$ cat config.mk
export PLATFORM = ihp-sg13g2
export DESIGN_NAME = nw_alignment_reader_flat
export DESIGN_NICKNAME = d
export VERILOG_FILES = /design/src/rtl/nw_alignment_reader_if.sv /design/src/rtl/nw_alignment_reader.sv /design/src/flat_wrapper.sv
export SDC_FILE = /design/constraint.sdc
export NUM_CORES = 1
export LEC_CHECK = 0
export BUFFER_PORTS_ARGS = -buffer_cell sg13g2_buf_2
export CORE_MARGIN = 20
export CORE_UTILIZATION = 59
export CTS_BUF_LIST = sg13g2_buf_8
export CTS_CLUSTER_SIZE = 6
export DETAILED_ROUTE_END_ITERATION = 6
export GPL_ROUTABILITY_DRIVEN = 0
export PLACE_DENSITY = 0.84
export SLEW_MARGIN = 30
export SYNTH_ARGS = -nofsm -noshare
export SYNTH_HDL_FRONTEND = slang
export SYNTH_SLANG_ARGS = --single-unit
$ cat constraint.sdc
create_clock -name clk -period 2 [get_ports clk]
set_input_delay 0.2 -clock clk [delete_from_list [all_inputs] [get_ports clk]]
set_output_delay 0.2 -clock clk [all_outputs]
set_load 0.005 [all_outputs]
$ cat src/rtl/nw_alignment_reader_if.sv
// Alignment column stream between the NW traceback reader and its consumer.
// Latency: none, wires only.
// Backpressure: the column is held while col_valid && !col_ready.
// Ports: col_valid/col_ready handshake; col_c1/col_c2 characters; col_gap1/col_gap2 gap flags;
//        col_last marks the (0,0) column.
interface nw_alignment_reader_if #(
    parameter int CWIDTH = 2
) ();
    logic              col_valid;
    logic              col_ready;
    logic [CWIDTH-1:0] col_c1;
    logic [CWIDTH-1:0] col_c2;
    logic              col_gap1;
    logic              col_gap2;
    logic              col_last;

    modport master (
        output col_valid, col_c1, col_c2, col_gap1, col_gap2, col_last,
        input  col_ready
    );

    modport slave (
        input  col_valid, col_c1, col_c2, col_gap1, col_gap2, col_last,
        output col_ready
    );
endinterface

$ cat src/rtl/nw_alignment_reader.sv
// Walks the NW traceback coordinate log ({x,y} words, (LENGTH-1,LENGTH-1) down to (0,0))
// and streams alignment columns end-of-strings first.
// Latency: first column valid 5 cycles after start (3 if the first entry is (0,0)); <=3 cycles between handshakes.
// Backpressure: column outputs are frozen while col_valid && !col_ready; no memory read is issued meanwhile.
// Ports: clk/reset (async, active-high); start pulse; s1/s2 strings; raddr/rdata read port of the
//        coordinate memory (1-cycle read latency); col stream (interface, master side);
//        busy/done/error status; col_count = columns emitted this run.
module nw_alignment_reader #(
    parameter int                LENGTH      = 10,
    parameter int                CWIDTH      = 2,
    parameter int                CORD_LENGTH = 8,
    parameter int                MEM_SIZE    = 9,
    parameter int                BYTE_SIZE   = 2*CORD_LENGTH,
    parameter logic [MEM_SIZE-1:0] BASE_ADDR = '0
) (
    input  logic                       clk,
    input  logic                       reset,
    input  logic                       start,
    input  logic [LENGTH*CWIDTH-1:0]   s1,
    input  logic [LENGTH*CWIDTH-1:0]   s2,
    output logic [MEM_SIZE-1:0]        raddr,
    input  logic [BYTE_SIZE-1:0]       rdata,
    nw_alignment_reader_if.master      col,
    output logic                       busy,
    output logic                       done,
    output logic                       error,
    output logic [CORD_LENGTH:0]       col_count
);

    localparam int MAX_ENTRIES = 2*LENGTH - 1;

    typedef enum logic [2:0] {
        IDLE, WAIT_CUR, LOAD_CUR, WAIT_NXT, LOAD_NXT, EMIT, DONE
    } state_t;

    state_t                 state;
    logic [BYTE_SIZE-1:0]   cur;
    logic [BYTE_SIZE-1:0]   nxt;
    logic [CORD_LENGTH:0]   entry_cnt;

    // Character lookup by coordinate; constant-indexed so it maps onto a plain mux.
    function automatic logic [CWIDTH-1:0] pick(input logic [LENGTH*CWIDTH-1:0] s,
                                               input logic [CORD_LENGTH-1:0]   idx);
        logic [CWIDTH-1:0] r;
        r = '0;
        for (int k = 0; k < LENGTH; k++) begin
            if (idx == CORD_LENGTH'(k)) r = s[k*CWIDTH +: CWIDTH];
        end
        return r;
    endfunction

    logic [CORD_LENGTH-1:0] cur_x, cur_y, rd_x, rd_y, dx, dy;
    logic                   range_ok, step_diag, step_top, step_left, overrun;

    assign cur_x = cur[BYTE_SIZE-1 -: CORD_LENGTH];
    assign cur_y = cur[CORD_LENGTH-1:0];
    assign rd_x  = rdata[BYTE_SIZE-1 -: CORD_LENGTH];
    assign rd_y  = rdata[CORD_LENGTH-1:0];
    assign dx    = cur_x - rd_x;
    assign dy    = cur_y - rd_y;

    assign range_ok  = (cur_x < CORD_LENGTH'(LENGTH)) && (cur_y < CORD_LENGTH'(LENGTH)) &&
                       (rd_x  < CORD_LENGTH'(LENGTH)) && (rd_y  < CORD_LENGTH'(LENGTH));
    assign step_diag = (dx == CORD_LENGTH'(1)) && (dy == CORD_LENGTH'(1));
    assign step_top  = (dx == '0)              && (dy == CORD_LENGTH'(1));
    assign step_left = (dx == CORD_LENGTH'(1)) && (dy == '0);
    // The entry being loaded now is number entry_cnt+1; a full-length walk must have hit (0,0) by then.
    assign overrun   = ((entry_cnt + (CORD_LENGTH+1)'(1)) >= (CORD_LENGTH+1)'(MAX_ENTRIES)) &&
                       (rdata != '0);

    always_ff @(posedge clk or posedge reset) begin
        if (reset) begin
            state         <= IDLE;
            raddr         <= '0;
            cur           <= '0;
            nxt           <= '0;
            entry_cnt     <= '0;
            col.col_valid <= 1'b0;
            col.col_c1    <= '0;
            col.col_c2    <= '0;
            col.col_gap1  <= 1'b0;
            col.col_gap2  <= 1'b0;
            col.col_last  <= 1'b0;
            busy          <= 1'b0;
            done          <= 1'b0;
            error         <= 1'b0;
            col_count     <= '0;
        end else begin
            done <= 1'b0;
            case (state)
                IDLE: begin
                    if (start) begin
                        raddr     <= BASE_ADDR;
                        error     <= 1'b0;
                        col_count <= '0;
                        entry_cnt <= '0;
                        busy      <= 1'b1;
                        state     <= WAIT_CUR;
                    end
                end

                WAIT_CUR: state <= LOAD_CUR;

                LOAD_CUR: begin
                    cur       <= rdata;
                    entry_cnt <= (CORD_LENGTH+1)'(1);
                    if (rdata == '0) begin
                        col.col_c1    <= pick(s1, '0);
                        col.col_c2    <= pick(s2, '0);
                        col.col_gap1  <= 1'b0;
                        col.col_gap2  <= 1'b0;
                        col.col_last  <= 1'b1;
                        col.col_valid <= 1'b1;
                        state         <= EMIT;
                    end else begin
                        raddr <= raddr + MEM_SIZE'(1);
                        state <= WAIT_NXT;
                    end
                end

                WAIT_NXT: state <= LOAD_NXT;

                LOAD_NXT: begin
                    nxt       <= rdata;
                    entry_cnt <= entry_cnt + (CORD_LENGTH+1)'(1);
                    if (!range_ok || overrun || !(step_diag || step_top || step_left)) begin
                        error <= 1'b1;
                        state <= DONE;
                    end else begin
                        // Left step consumes only s2, top step only s1.
                        col.col_c1    <= step_left ? '0 : pick(s1, cur_y);
                        col.col_c2    <= step_top  ? '0 : pick(s2, cur_x);
                        col.col_gap1  <= step_left;
                        col.col_gap2  <= step_top;
                        col.col_last  <= 1'b0;
                        col.col_valid <= 1'b1;
                        state         <= EMIT;
                    end
                end

                EMIT: begin
                    if (col.col_ready) begin
                        col_count <= col_count + (CORD_LENGTH+1)'(1);
                        if (col.col_last) begin
                            col.col_valid <= 1'b0;
                            state         <= DONE;
                        end else begin
                            cur <= nxt;
                            if (nxt == '0) begin
                                // (0,0) is already in hand: present it without another read.
                                col.col_c1    <= pick(s1, '0);
                                col.col_c2    <= pick(s2, '0);
                                col.col_gap1  <= 1'b0;
                                col.col_gap2  <= 1'b0;
                                col.col_last  <= 1'b1;
                                col.col_valid <= 1'b1;
                            end else begin
                                col.col_valid <= 1'b0;
                                raddr         <= raddr + MEM_SIZE'(1);
                                state         <= WAIT_NXT;
                            end
                        end
                    end
                end

                DONE: begin
                    busy  <= 1'b0;
                    done  <= !error;
                    state <= IDLE;
                end

                default: state <= IDLE;
            endcase
        end
    end

endmodule

$ cat src/flat_wrapper.sv
// flat-port wrapper written by rule: the top's interface ports become plain ports
module nw_alignment_reader_flat 
#(
    parameter int                LENGTH      = 10,
    parameter int                CWIDTH      = 2,
    parameter int                CORD_LENGTH = 8,
    parameter int                MEM_SIZE    = 9,
    parameter int                BYTE_SIZE   = 2*CORD_LENGTH,
    parameter logic [MEM_SIZE-1:0] BASE_ADDR = '0
)
  (clk, reset, start, s1, s2, raddr, rdata, busy, done, error, col_count, col_col_valid, col_col_c1, col_col_c2, col_col_gap1, col_col_gap2, col_col_last, col_col_ready);
  nw_alignment_reader_if #(.CWIDTH(CWIDTH)) col_i ();
  input  logic clk;
  input  logic reset;
  input  logic start;
  input  logic [LENGTH*CWIDTH-1:0] s1;
  input  logic [LENGTH*CWIDTH-1:0] s2;
  output logic [MEM_SIZE-1:0] raddr;
  input  logic [BYTE_SIZE-1:0] rdata;
  output logic busy;
  output logic done;
  output logic error;
  output logic [CORD_LENGTH:0] col_count;
  output wire logic [$bits(col_i.col_valid)-1:0] col_col_valid;
  output wire logic [$bits(col_i.col_c1)-1:0] col_col_c1;
  output wire logic [$bits(col_i.col_c2)-1:0] col_col_c2;
  output wire logic [$bits(col_i.col_gap1)-1:0] col_col_gap1;
  output wire logic [$bits(col_i.col_gap2)-1:0] col_col_gap2;
  output wire logic [$bits(col_i.col_last)-1:0] col_col_last;
  input wire logic [$bits(col_i.col_ready)-1:0] col_col_ready;
  assign col_col_valid = col_i.col_valid;
  assign col_col_c1 = col_i.col_c1;
  assign col_col_c2 = col_i.col_c2;
  assign col_col_gap1 = col_i.col_gap1;
  assign col_col_gap2 = col_i.col_gap2;
  assign col_col_last = col_i.col_last;
  assign col_i.col_ready = col_col_ready;
  nw_alignment_reader #(.LENGTH(LENGTH), .CWIDTH(CWIDTH), .CORD_LENGTH(CORD_LENGTH), .MEM_SIZE(MEM_SIZE), .BYTE_SIZE(BYTE_SIZE), .BASE_ADDR(BASE_ADDR)) u_core (.clk(clk), .reset(reset), .start(start), .s1(s1), .s2(s2), .raddr(raddr), .rdata(rdata), .col(col_i), .busy(busy), .done(done), .error(error), .col_count(col_count));
endmodule
# Word-level counts from Yosys, hierarchy flattened
# Cells that the tools add are included.
dict set report word_totals {
  ff_bits 73
  output_inout_bits 29
  inputBits 60
  word_cells 176
}
dict set report op_classes {
  n_lt_le_gt_ge 5
  reduce_logical 38
  n_addsub 5
  n_eq_ne 36
  n_mux 77
}
# operator count
set op_table {}
lappend op_table {{2-to-1 mux 2 bit} 33}
lappend op_table {{== test 8 x 3 -> 1 bit, second input constant} 8}
lappend op_table {{2-to-1 mux 9 bit} 6}
lappend op_table {{one-hot mux 9 bit (3 select lines)} 2}
lappend op_table {{== test 8 x 1 -> 1 bit, second input constant} 4}
lappend op_table {{== test 8 x 2 -> 1 bit, second input constant} 4}
lappend op_table {{== test 8 x 4 -> 1 bit, second input constant} 4}
lappend op_table {{zero test 16 bit} 2}
lappend op_table {{zero test 8 bit} 4}
lappend op_table {{< comparator 8 x 4 -> 1 bit, second input constant} 4}
lappend op_table {{2-to-1 mux 16 bit} 2}
lappend op_table {{one-hot mux 16 bit (2 select lines)} 1}
lappend op_table {{adder 9 x 1 -> 9 bit, second input constant} 3}
lappend op_table {{2-to-1 mux 1 bit} 18}
lappend op_table {{one-hot mux 3 bit (6 select lines)} 1}
lappend op_table {{one-hot mux 9 bit (2 select lines)} 1}
lappend op_table {{nonzero test 16 bit} 1}
lappend op_table {{subtractor 8 bit} 2}
lappend op_table {{2-to-1 mux 3 bit} 5}
lappend op_table {{inequality test 2 bit, second input constant} 6}
lappend op_table {{one-hot mux 1 bit (3 select lines)} 4}
lappend op_table {{one-hot mux 2 bit (3 select lines)} 2}
lappend op_table {{AND reduction 3 bit} 4}
lappend op_table {{AND reduction 6 bit} 2}
lappend op_table {{15 further kinds} 38}

# Longest topological paths before layout
# Gate-level depths: netlist of the first run.
dict set report depth {
  depth_word 14
  ltp_mapped 12
}

# Worst setup path after synthesis of the first run
# Ideal clock, no wire load.
dict set report synth_path {
  path_type {input-to-reg}
  start {in rdata[9]}
  end {reg u_core.col.col_c1[0] (netlist name)}
  path_slack_ns 0.270
  t_arrival_ns 1.601
  stages 10
  setup_ns 0.129
  path_cell_list {buf_16 > nand2b_2 > a221oi_1 > o21ai_1 > a21o_1 > a221oi_1 > nand4_1 > a21oi_2 > mux2_1 > o21ai_1}
}
dict set report synth_between {
  elab_chain_cells 9
  elab_cells_between_ends 24
  classes_between {1 x add/sub; 1 x order compare; 3 x eq/ne; 3 x mux; 16 x reduce/logical}
}
# item line
set synth_rtl {}
lappend synth_rtl {{start, declared} flat_wrapper.sv:19} ;# input logic [BYTE_SIZE-1:0] rdata;
lappend synth_rtl {{subtractor 8 bit} nw_alignment_reader.sv:59} ;# assign dx = cur_x - rd_x;
lappend synth_rtl {{== test 8 x 1 -> 1 bit / zero test 8 bit (equally long branches)} {nw_alignment_reader.sv:64, nw_alignment_reader.sv:66, nw_alignment_reader.sv:65}}
lappend synth_rtl {{logical AND 1 bit (on tied branches)} {nw_alignment_reader.sv:64, nw_alignment_reader.sv:65}}
lappend synth_rtl {{logical OR 1 bit (2 in series)} nw_alignment_reader.sv:126} ;# if (!range_ok || overrun || !(step_diag || step_top || step_left)) begin
lappend synth_rtl {{zero test 1 bit} nw_alignment_reader.sv:126}
lappend synth_rtl {{logical OR 1 bit} nw_alignment_reader.sv:126}
lappend synth_rtl {{inequality test 2 bit (no line)} --}
lappend synth_rtl {{AND reduction 6 bit (no line)} --}
# Several ways; a longest one is shown, not always the timed one. The select of a mux whose other input is x is not followed.
# A chain may end at the register's enable or synchronous reset.

# Final worst setup path of the first run
dict set report layout_path {
  start {reg u_core.cur[8]}
  end {reg u_core.col.col_c2[0] (netlist name)}
}
dict set report layout_between {
  elab_chain_cells 14
  elab_cells_between_ends 41
  classes_between {1 x add/sub; 1 x order compare; 11 x eq/ne; 13 x mux; 15 x reduce/logical}
}
# item line
set layout_rtl {}
lappend layout_rtl {{start, declared} nw_alignment_reader.sv:37} ;# logic [BYTE_SIZE-1:0] cur;
lappend layout_rtl {{start signal, assigned} nw_alignment_reader.sv:105} ;# cur <= rdata;
lappend layout_rtl {{start signal, assigned} nw_alignment_reader.sv:148} ;# cur <= nxt;
lappend layout_rtl {{zero test 8 bit} nw_alignment_reader.sv:47} ;# if (idx == CORD_LENGTH'(k)) r = s[k*CWIDTH +: CWIDTH];
lappend layout_rtl {{2-to-1 mux 2 bit (10 in series)} nw_alignment_reader.sv:47}
lappend layout_rtl {{2-to-1 mux 2 bit} nw_alignment_reader.sv:132} ;# col.col_c2 <= step_top ? '0 : pick(s2, cur_x);
lappend layout_rtl {{2-to-1 mux 2 bit} nw_alignment_reader.sv:126}
lappend layout_rtl {{one-hot mux 2 bit (3 select lines)} nw_alignment_reader.sv:90} ;# case (state)
# Several ways; a longest one is shown, not always the timed one. The select of a mux whose other input is x is not followed.

==> impl_metrics.env, run 1 <==
export IMPL_status="complete, but fails checks"
export IMPL_violations="max-fanout violations"
export IMPL_synth_area_leaders="dfrbpq_1 (40%), o21ai_1 (9.4%), mux2_1 (4.9%), nand2_1 (4.6%), nor2_1 (4.6%)"
export IMPL_powerDensity_nw_per_um2=608
export IMPL_critPathKind="reg2reg"
export IMPL_drv_fanout=1
export IMPL_timing_fmax_mhz=519
export IMPL_vdd_ir_drop_max_uv=12200
export IMPL_totalWireLength_um=19900
export IMPL_dpl_hpwl_um=15700
export IMPL_clkTransAtPathRegs_ps=30
export IMPL_cts_tree="done"
export IMPL_synthXorXnorAreaFrac=0.0357
export IMPL_avgViaCountPerCell=6.69
export IMPL_finClkSkew_ps=4.88
export IMPL_ctsHoldBuffers=0
export IMPL_grt_max_degree=17
export IMPL_first_pass_iters=4
export IMPL_synth_main_ff_cell="dfrbpq_1"
export IMPL_grt_overflow_total=0
export IMPL_place_ws_ps=-63.7
export IMPL_cts_root_buffer="buf_8"
export IMPL_start_util=0.622
export IMPL_p_leak_nw=326
export IMPL_htreeDepth=4
export IMPL_cp_cell_sequence="nor2b_2, a221oi_1, buf_2, o21ai_1, nand3_1, a221oi_1, buf_1, and4_1, and4_1, o21ai_1, mux2_2"
export IMPL_drt_iter0_drc=346
export IMPL_crit_path_max_fanout=6
export IMPL_synth_simple_area_share=0.263
export IMPL_antenna_found_initial=0
export IMPL_cp_data_arrival_time_ps=2030
export IMPL_setup_slack_ps=71.9
export IMPL_fillCellCount=663
export IMPL_synth_top_area_frac=0.399
export IMPL_nWellTaps=0
export IMPL_total_power_mw=6.20
export IMPL_yosys_warnings=1
export IMPL_maxCapViolations=0
export IMPL_grt_total_usage=0.101
export IMPL_cts_buffers_inserted=17
export IMPL_critical_path_top_delay_family="simple AND/OR/NAND/NOR gates"
export IMPL_synth_compound_area_frac=0.173
export IMPL_drv_slew=0
export IMPL_synth_top_area_cell="dfrbpq_1"
export IMPL_wire_per_inst_um=26.7
export IMPL_num_rows=31
export IMPL_io_pins=89
export IMPL_slowest_stage="a221oi_1"
export IMPL_cts_sinks=73
export IMPL_clkLatencyLatePin_ps=230
export IMPL_synth_seq_cells=73
export IMPL_antenna_left=0
export IMPL_cts_buffer_depth=2
export IMPL_synthMuxAreaShare=0.0659
export IMPL_synthCells=620
export IMPL_startpoint_type="register"
export IMPL_die_area_um2=26600
export IMPL_hold_viol=0
export IMPL_drcViolationCount=0
export IMPL_path_buf_inv=2
export IMPL_dieWidth_um=163
export IMPL_drive_gt1_frac=0.160
export IMPL_min_path_type="in2reg"
export IMPL_syn_to_final_growth_pct=14.0
export IMPL_finalSetupViolations=0
export IMPL_antennaDiodeCount=0
export IMPL_num_vias=4984
export IMPL_yosysSeqAreaShare=0.399
export IMPL_slew_headroom=0.783
export IMPL_final_util=0.709
export IMPL_syn_num_nets=680
export IMPL_fin_nets=800
export IMPL_whs_ps=208
export IMPL_coreArea_um2=14400
export IMPL_synth_area_um2=8950
export IMPL_syn_area_per_cell_um2=14.4
export IMPL_port_buffers=88
export IMPL_fin_crit_ps=1930
export IMPL_min_period_over_period=0.964
export IMPL_worst_ep_required_time_ps=2100
export IMPL_fp_dieH_um=163
export IMPL_grt_pass1_wl_um=31100
export IMPL_worstSetupEndpointType="register"
export IMPL_worst_pin_slew_ps=544
export IMPL_synth_comb_area_leader="simple AND/OR/NAND/NOR gates"
export IMPL_grt_pass1_vias=4845
export IMPL_slowest_delay_ps=250
export IMPL_setup_tns_ps=0
export IMPL_synthDistinctLibCells=36
## flip-flops by register name, indices dropped and copies added, names as in the netlist
name / count
u_core.busy: 1
u_core.col.col_c1: 2
u_core.col.col_c2: 2
u_core.col.col_gap1: 1
u_core.col.col_gap2: 1
u_core.col.col_last: 1
u_core.col.col_valid: 1
u_core.col_count: 9
u_core.cur: 16
u_core.done: 1
u_core.entry_cnt: 9
u_core.error: 1
u_core.nxt: 16
u_core.raddr: 9
u_core.state: 3
## what timing repair did
action	CTS	global route
endpoints found under the setup margin	0	6
gates resized for setup	0	1
setup buffers	0	5
## Yosys cell counts, types with 9 or more instances
cell type   n
nand2b_1   24
buf_1      37
nor4_1     22
inv_1      28
xor2_1     12
a22oi_1     9
dfrbpq_1   73
xnor2_1    10
and2_1     25
a21oi_1    38
nor2_1     57
nor2b_1    12
o21ai_1    93
nand2_1    57
nand4_1    11
nand3_1    27
a221oi_1   10
nor3_1     11
mux2_1     24
## stage by stage
step	instances	cell area, µm²
after global routing	745	10200
after floorplan	620	8950
after detailed placement	716	9720
after global placement	716	9720
final	745	10200
after CTS	740	10200
## metal layers
metal	vias up	wire, µm	GRT usage
Metal1	2476	-	-
Metal2	2323	10000	0.258
Metal3	180	8880	0.156
Metal4	5	990	0.00207
Metal5	-	29	0
## path summary, 6_finish.rpt
kind	start	endpoint	slack, ps	depth (start not counted)
setup / recovery	u_core.cur[8]	u_core.col.col_c2[0]	70	11
hold / removal	rdata[7]	u_core.nxt[7]	210	2
setup reg to reg	u_core.cur[8]	u_core.col.col_c2[0]	70	11
hold reg to reg	u_core.state[2]	u_core.error	300	2
max in group asynchronous	reset	u_core.entry_cnt[1]	1100	4
min in group asynchronous	reset	u_core.cur[13]	360	2
## worst register-to-register path: stages (launching register included)
cell	delay, ps
dfrbpq_1	200
nor2b_2	130
a221oi_1	110
buf_2	110
o21ai_1	150
nand3_1	130
a221oi_1	250
buf_1	130
and4_1	160
and4_1	210
o21ai_1	90
mux2_2	140
## cells by family (layout without fill, tap and decap cells)
group | count (synthesis) | count (layout)
buf+inv | 71 | 196
flops | 73 | 73
simple gates | 266 | 266
compound gates | 159 | 159
xor+xnor | 22 | 22
mux | 29 | 29
## cells in the final DEF, fill, tap and decap left out, types with 4 or more instances in the layout
master and instances:
a21o_1 8, a21oi_1 38, a221oi_1 10, a22oi_1 9, and2_1 25, and4_1 6
buf_1 48, buf_2 94, buf_8 17, dfrbpq_1 72, inv_1 35, mux2_1 24
nand2_1 57, nand2b_1 24, nand3_1 27, nand3b_1 4, nand4_1 11, nor2_1 57
nor2b_1 12, nor3_1 11, nor4_1 22, o21ai_1 93, xnor2_1 10, xor2_1 12
## power breakdown
group          switching [mW]  internal [mW]  total [mW]
Combinational            1.30          0.929        2.23
Clock                   0.411          0.628        1.04
Sequential              0.290           2.64        2.93
Total                    2.00           4.20        6.20
## final cells by class
type / count / area, µm² / area share
Clock inverter: 7 / 38.1 / 0.00373
Clock buffer: 17 / 401 / 0.0393
Sequential cell: 73 / 3580 / 0.351
Inverter: 29 / 160 / 0.0156
Multi-Input combinational cell: 476 / 4810 / 0.471
Timing Repair Buffer: 143 / 1220 / 0.119
Note: power is estimated with default switching activity, not from simulation.
==> inputs of run 2 (changes only) <==
Settings changed: ABC_AREA from default to 1, CORE_UTILIZATION 59 to 58, PLACE_DENSITY 0.84 to 0.83, RECOVER_POWER from default to 50.
==> run 2 against run 1 <==
Effect of this change:
- the flow still finishes with violations (max-fanout violations)
- non-clock buffer count increased by 3
- critical path depth is 8 higher
- synthesized cell count grew 2.1%
- sequential power hardly changed
- utilization decreased by 0.81 points
- cell count grew 4.6%
- first-iteration DRC count down 17%
- setup slack improved by 39 ps
==> impl_metrics.env, run 2 <==
export IMPL_status="complete, but fails checks"
export IMPL_violations="max-fanout violations"
export IMPL_min_period_over_period=0.945
export IMPL_final_cell_mix="nand2_1 (95), buf_1 (84), inv_1 (80)"
export IMPL_synth_top_area_frac=0.423
export IMPL_cts_buffer_depth=2
export IMPL_antennaDiodeCount=0
export IMPL_fin_crit_ps=1890
export IMPL_p_int_mw=4.06
export IMPL_avgViaCountPerCell=6.27
export IMPL_finalNonFillerCells=779
export IMPL_fillCellCount=745
export IMPL_vdd_ir_drop_max_uv=6300
export IMPL_dieWidth_um=161
export IMPL_powerDensity_nw_per_um2=607
export IMPL_syn_to_final_growth_pct=17.0
export IMPL_cts_tree="done"
export IMPL_synthMostInstantiatedCell="nand2_1"
export IMPL_fin_nets=834
export IMPL_start_util=0.599
export IMPL_worstSetupEndpointType="register"
export IMPL_cp_data_arrival_time_ps=1990
export IMPL_cts_sinks=73
export IMPL_grt_pass1_wl_um=28800
export IMPL_reg_largest_list="u_core.cur: 16 flops, u_core.nxt: 16 flops"
export IMPL_drv_slew=0
export IMPL_synth_main_ff_cell="dfrbpq_1"
export IMPL_p_leak_nw=309
export IMPL_worst_pin_slew_ps=407
export IMPL_drcViolationCount=0
export IMPL_antenna_left=0
export IMPL_yosysSeqAreaShare=0.423
export IMPL_synth_seq_cells=73
export IMPL_min_path_type="in2reg"
export IMPL_dr_wl_metal4_um=926
export IMPL_final_common_cell="nand2_1"
export IMPL_ctsHoldBuffers=0
export IMPL_wl_metal3_um=6920
export IMPL_crit_path_max_fanout=7
export IMPL_num_vias=4885
export IMPL_maxCapViolations=0
export IMPL_coreArea_um2=14100
export IMPL_timing_fmax_mhz=529
export IMPL_synth_top_area_cell="dfrbpq_1"
export IMPL_first_pass_iters=4
export IMPL_stdcell_area_um2=9890
export IMPL_die_area_um2=25800
export IMPL_multiInputGateArea_um2=4200
export IMPL_clkTransAtPathRegs_ps=30
export IMPL_syn_num_nets=693
export IMPL_wire_per_inst_um=22.9
export IMPL_dpl_hpwl_um=14300
export IMPL_synth_area_leaders="dfrbpq_1 (42%), nand2_1 (8.4%), nand4_1 (7.0%), o21ai_1 (6.1%), nor2_1 (5.6%)"
export IMPL_critPathKind="reg2reg"
export IMPL_rsz0062_at_grt="true"
export IMPL_nWellTaps=0
export IMPL_placed_cell_area_um2=9390
export IMPL_worst_ep_required_time_ps=2100
export IMPL_port_buffers=88
export IMPL_num_rows=31
export IMPL_totalWireLength_um=17900
export IMPL_drive_gt1_frac=0.177
export IMPL_cts_buffers_inserted=17
export IMPL_synthDistinctLibCells=31
export IMPL_wl_metal2_um=9970
export IMPL_dp_cells=747
export IMPL_htreeDepth=4
export IMPL_routed_top_layer="Metal5"
export IMPL_grt_pass1_vias=4676
export IMPL_synthCells=633
export IMPL_synth_area_um2=8450
export IMPL_cts_root_buffer="buf_8"
export IMPL_fp_dieH_um=161
export IMPL_drv_fanout=1
export IMPL_finalSetupViolations=0
export IMPL_p_clk_frac=0.170
export IMPL_yosys_warnings=1
export IMPL_io_pins=89
export IMPL_p_sw_frac=0.324
export IMPL_drt_iter0_drc=286
export IMPL_grt_total_usage=0.0938
export IMPL_seqPwrFrac=0.489
export IMPL_synthTopCellsByCount="nand2_1 (98), inv_1 (74), dfrbpq_1 (73)"
export IMPL_hold_viol=0
export IMPL_startpoint_type="register"
export IMPL_antenna_found_initial=0
export IMPL_slew_headroom=0.838
export IMPL_finClkSkew_ps=4.45
export IMPL_switching_power_mw=1.95
export IMPL_grt_max_degree=17
export IMPL_grt_overflow_total=0
export IMPL_p_comb_frac=0.341
export IMPL_syn_area_per_cell_um2=13.4
export IMPL_seqCellArea_um2=3590
export IMPL_clkLatencyLatePin_ps=220
run 2: cell types whose count changed after synthesis, moves of 14 or more:
cell,previous run,this run
nand2b_1,24,10
mux2_1,24,0
nand4_1,11,54
nand2_1,57,98
o21ai_1,93,57
buf_1,37,19
and2_1,25,6
nand2_2,0,20
inv_1,28,74
run 2: repair_timing:
action,CTS,global route
gates resized for setup,0,18
setup buffers,0,8
endpoints found under the setup margin,0,10
run 2: power groups by stage:
stage	clock network [mW]	registers, mW	logic (mW)
finish	1.02	2.93	2.05
global route	1.09	2.97	2.28
CTS	1.03	2.92	2.00
detailed placement	0	2.93	1.98
global placement	0	2.92	1.90
floorplan	0	2.86	1.49
run 2: path summary, 6_finish.rpt:
check / from / to / slack, ps / cells past startpoint
setup reg to reg: u_core.cur[1] / u_core.col.col_gap1 / 110 / 19
setup / recovery: u_core.cur[1] / u_core.col.col_gap1 / 110 / 19
min in group asynchronous: reset / u_core.nxt[12] / 340 / 2
hold / removal: rdata[14] / u_core.nxt[14] / 170 / 3
hold reg to reg: u_core.error / u_core.done / 280 / 1
max in group asynchronous: reset / u_core.col.col_c1[1] / 1150 / 4
run 2: final cells by class:
class / instances / area share
multi-input combinational: 454 / 0.425
inverter: 82 / 0.0483
timing repair buffer: 146 / 0.120
clock inverter: 7 / 0.00385
clock buffer: 17 / 0.0406
sequential: 73 / 0.363
run 2: routing by layer:
layer   GRT usage  vias up
Metal1          -     2460
Metal2      0.258     2242
Metal3      0.131      180
Metal4    0.00193        3
Metal5          0        -
run 2: cell families after synthesis:
family | count (synthesis) | share of synthesized area
simple gates | 332 | 0.347
xor+xnor | 19 | 0.0326
compound gates | 103 | 0.113
buf+inv | 106 | 0.0841
flops | 73 | 0.423
run 2: through the flow:
stage	util	TNS (ps)	hold WS, ps	worst slack, ps	power, mW
floorplan	-	0	257	285	4.35
global placement	0.665	0	264	95.2	4.82
detailed placement	0.665	-24.6	277	-10.9	4.92
CTS	0.696	0	158	21.4	5.95
global route	0.700	-180	163	-39.6	6.35
finish	0.700	0	171	110	6.00
run 2: critical path: stages, from the launching register on:
cell and delay [ps]:
dfrbpq_2 210, nand2_2 70, nand2_2 50, nand3_1 130
nand3_1 90, nand3_1 120, nand2_2 60, xnor2_1 90
nand3_1 120, nor2_2 80, nand2_2 70, nor2b_2 70
nand3_1 110, nand2_2 60, nand2_2 80, nand2_2 50
nand4_1 100, buf_4 140, nand2_2 40, nand2_1 40
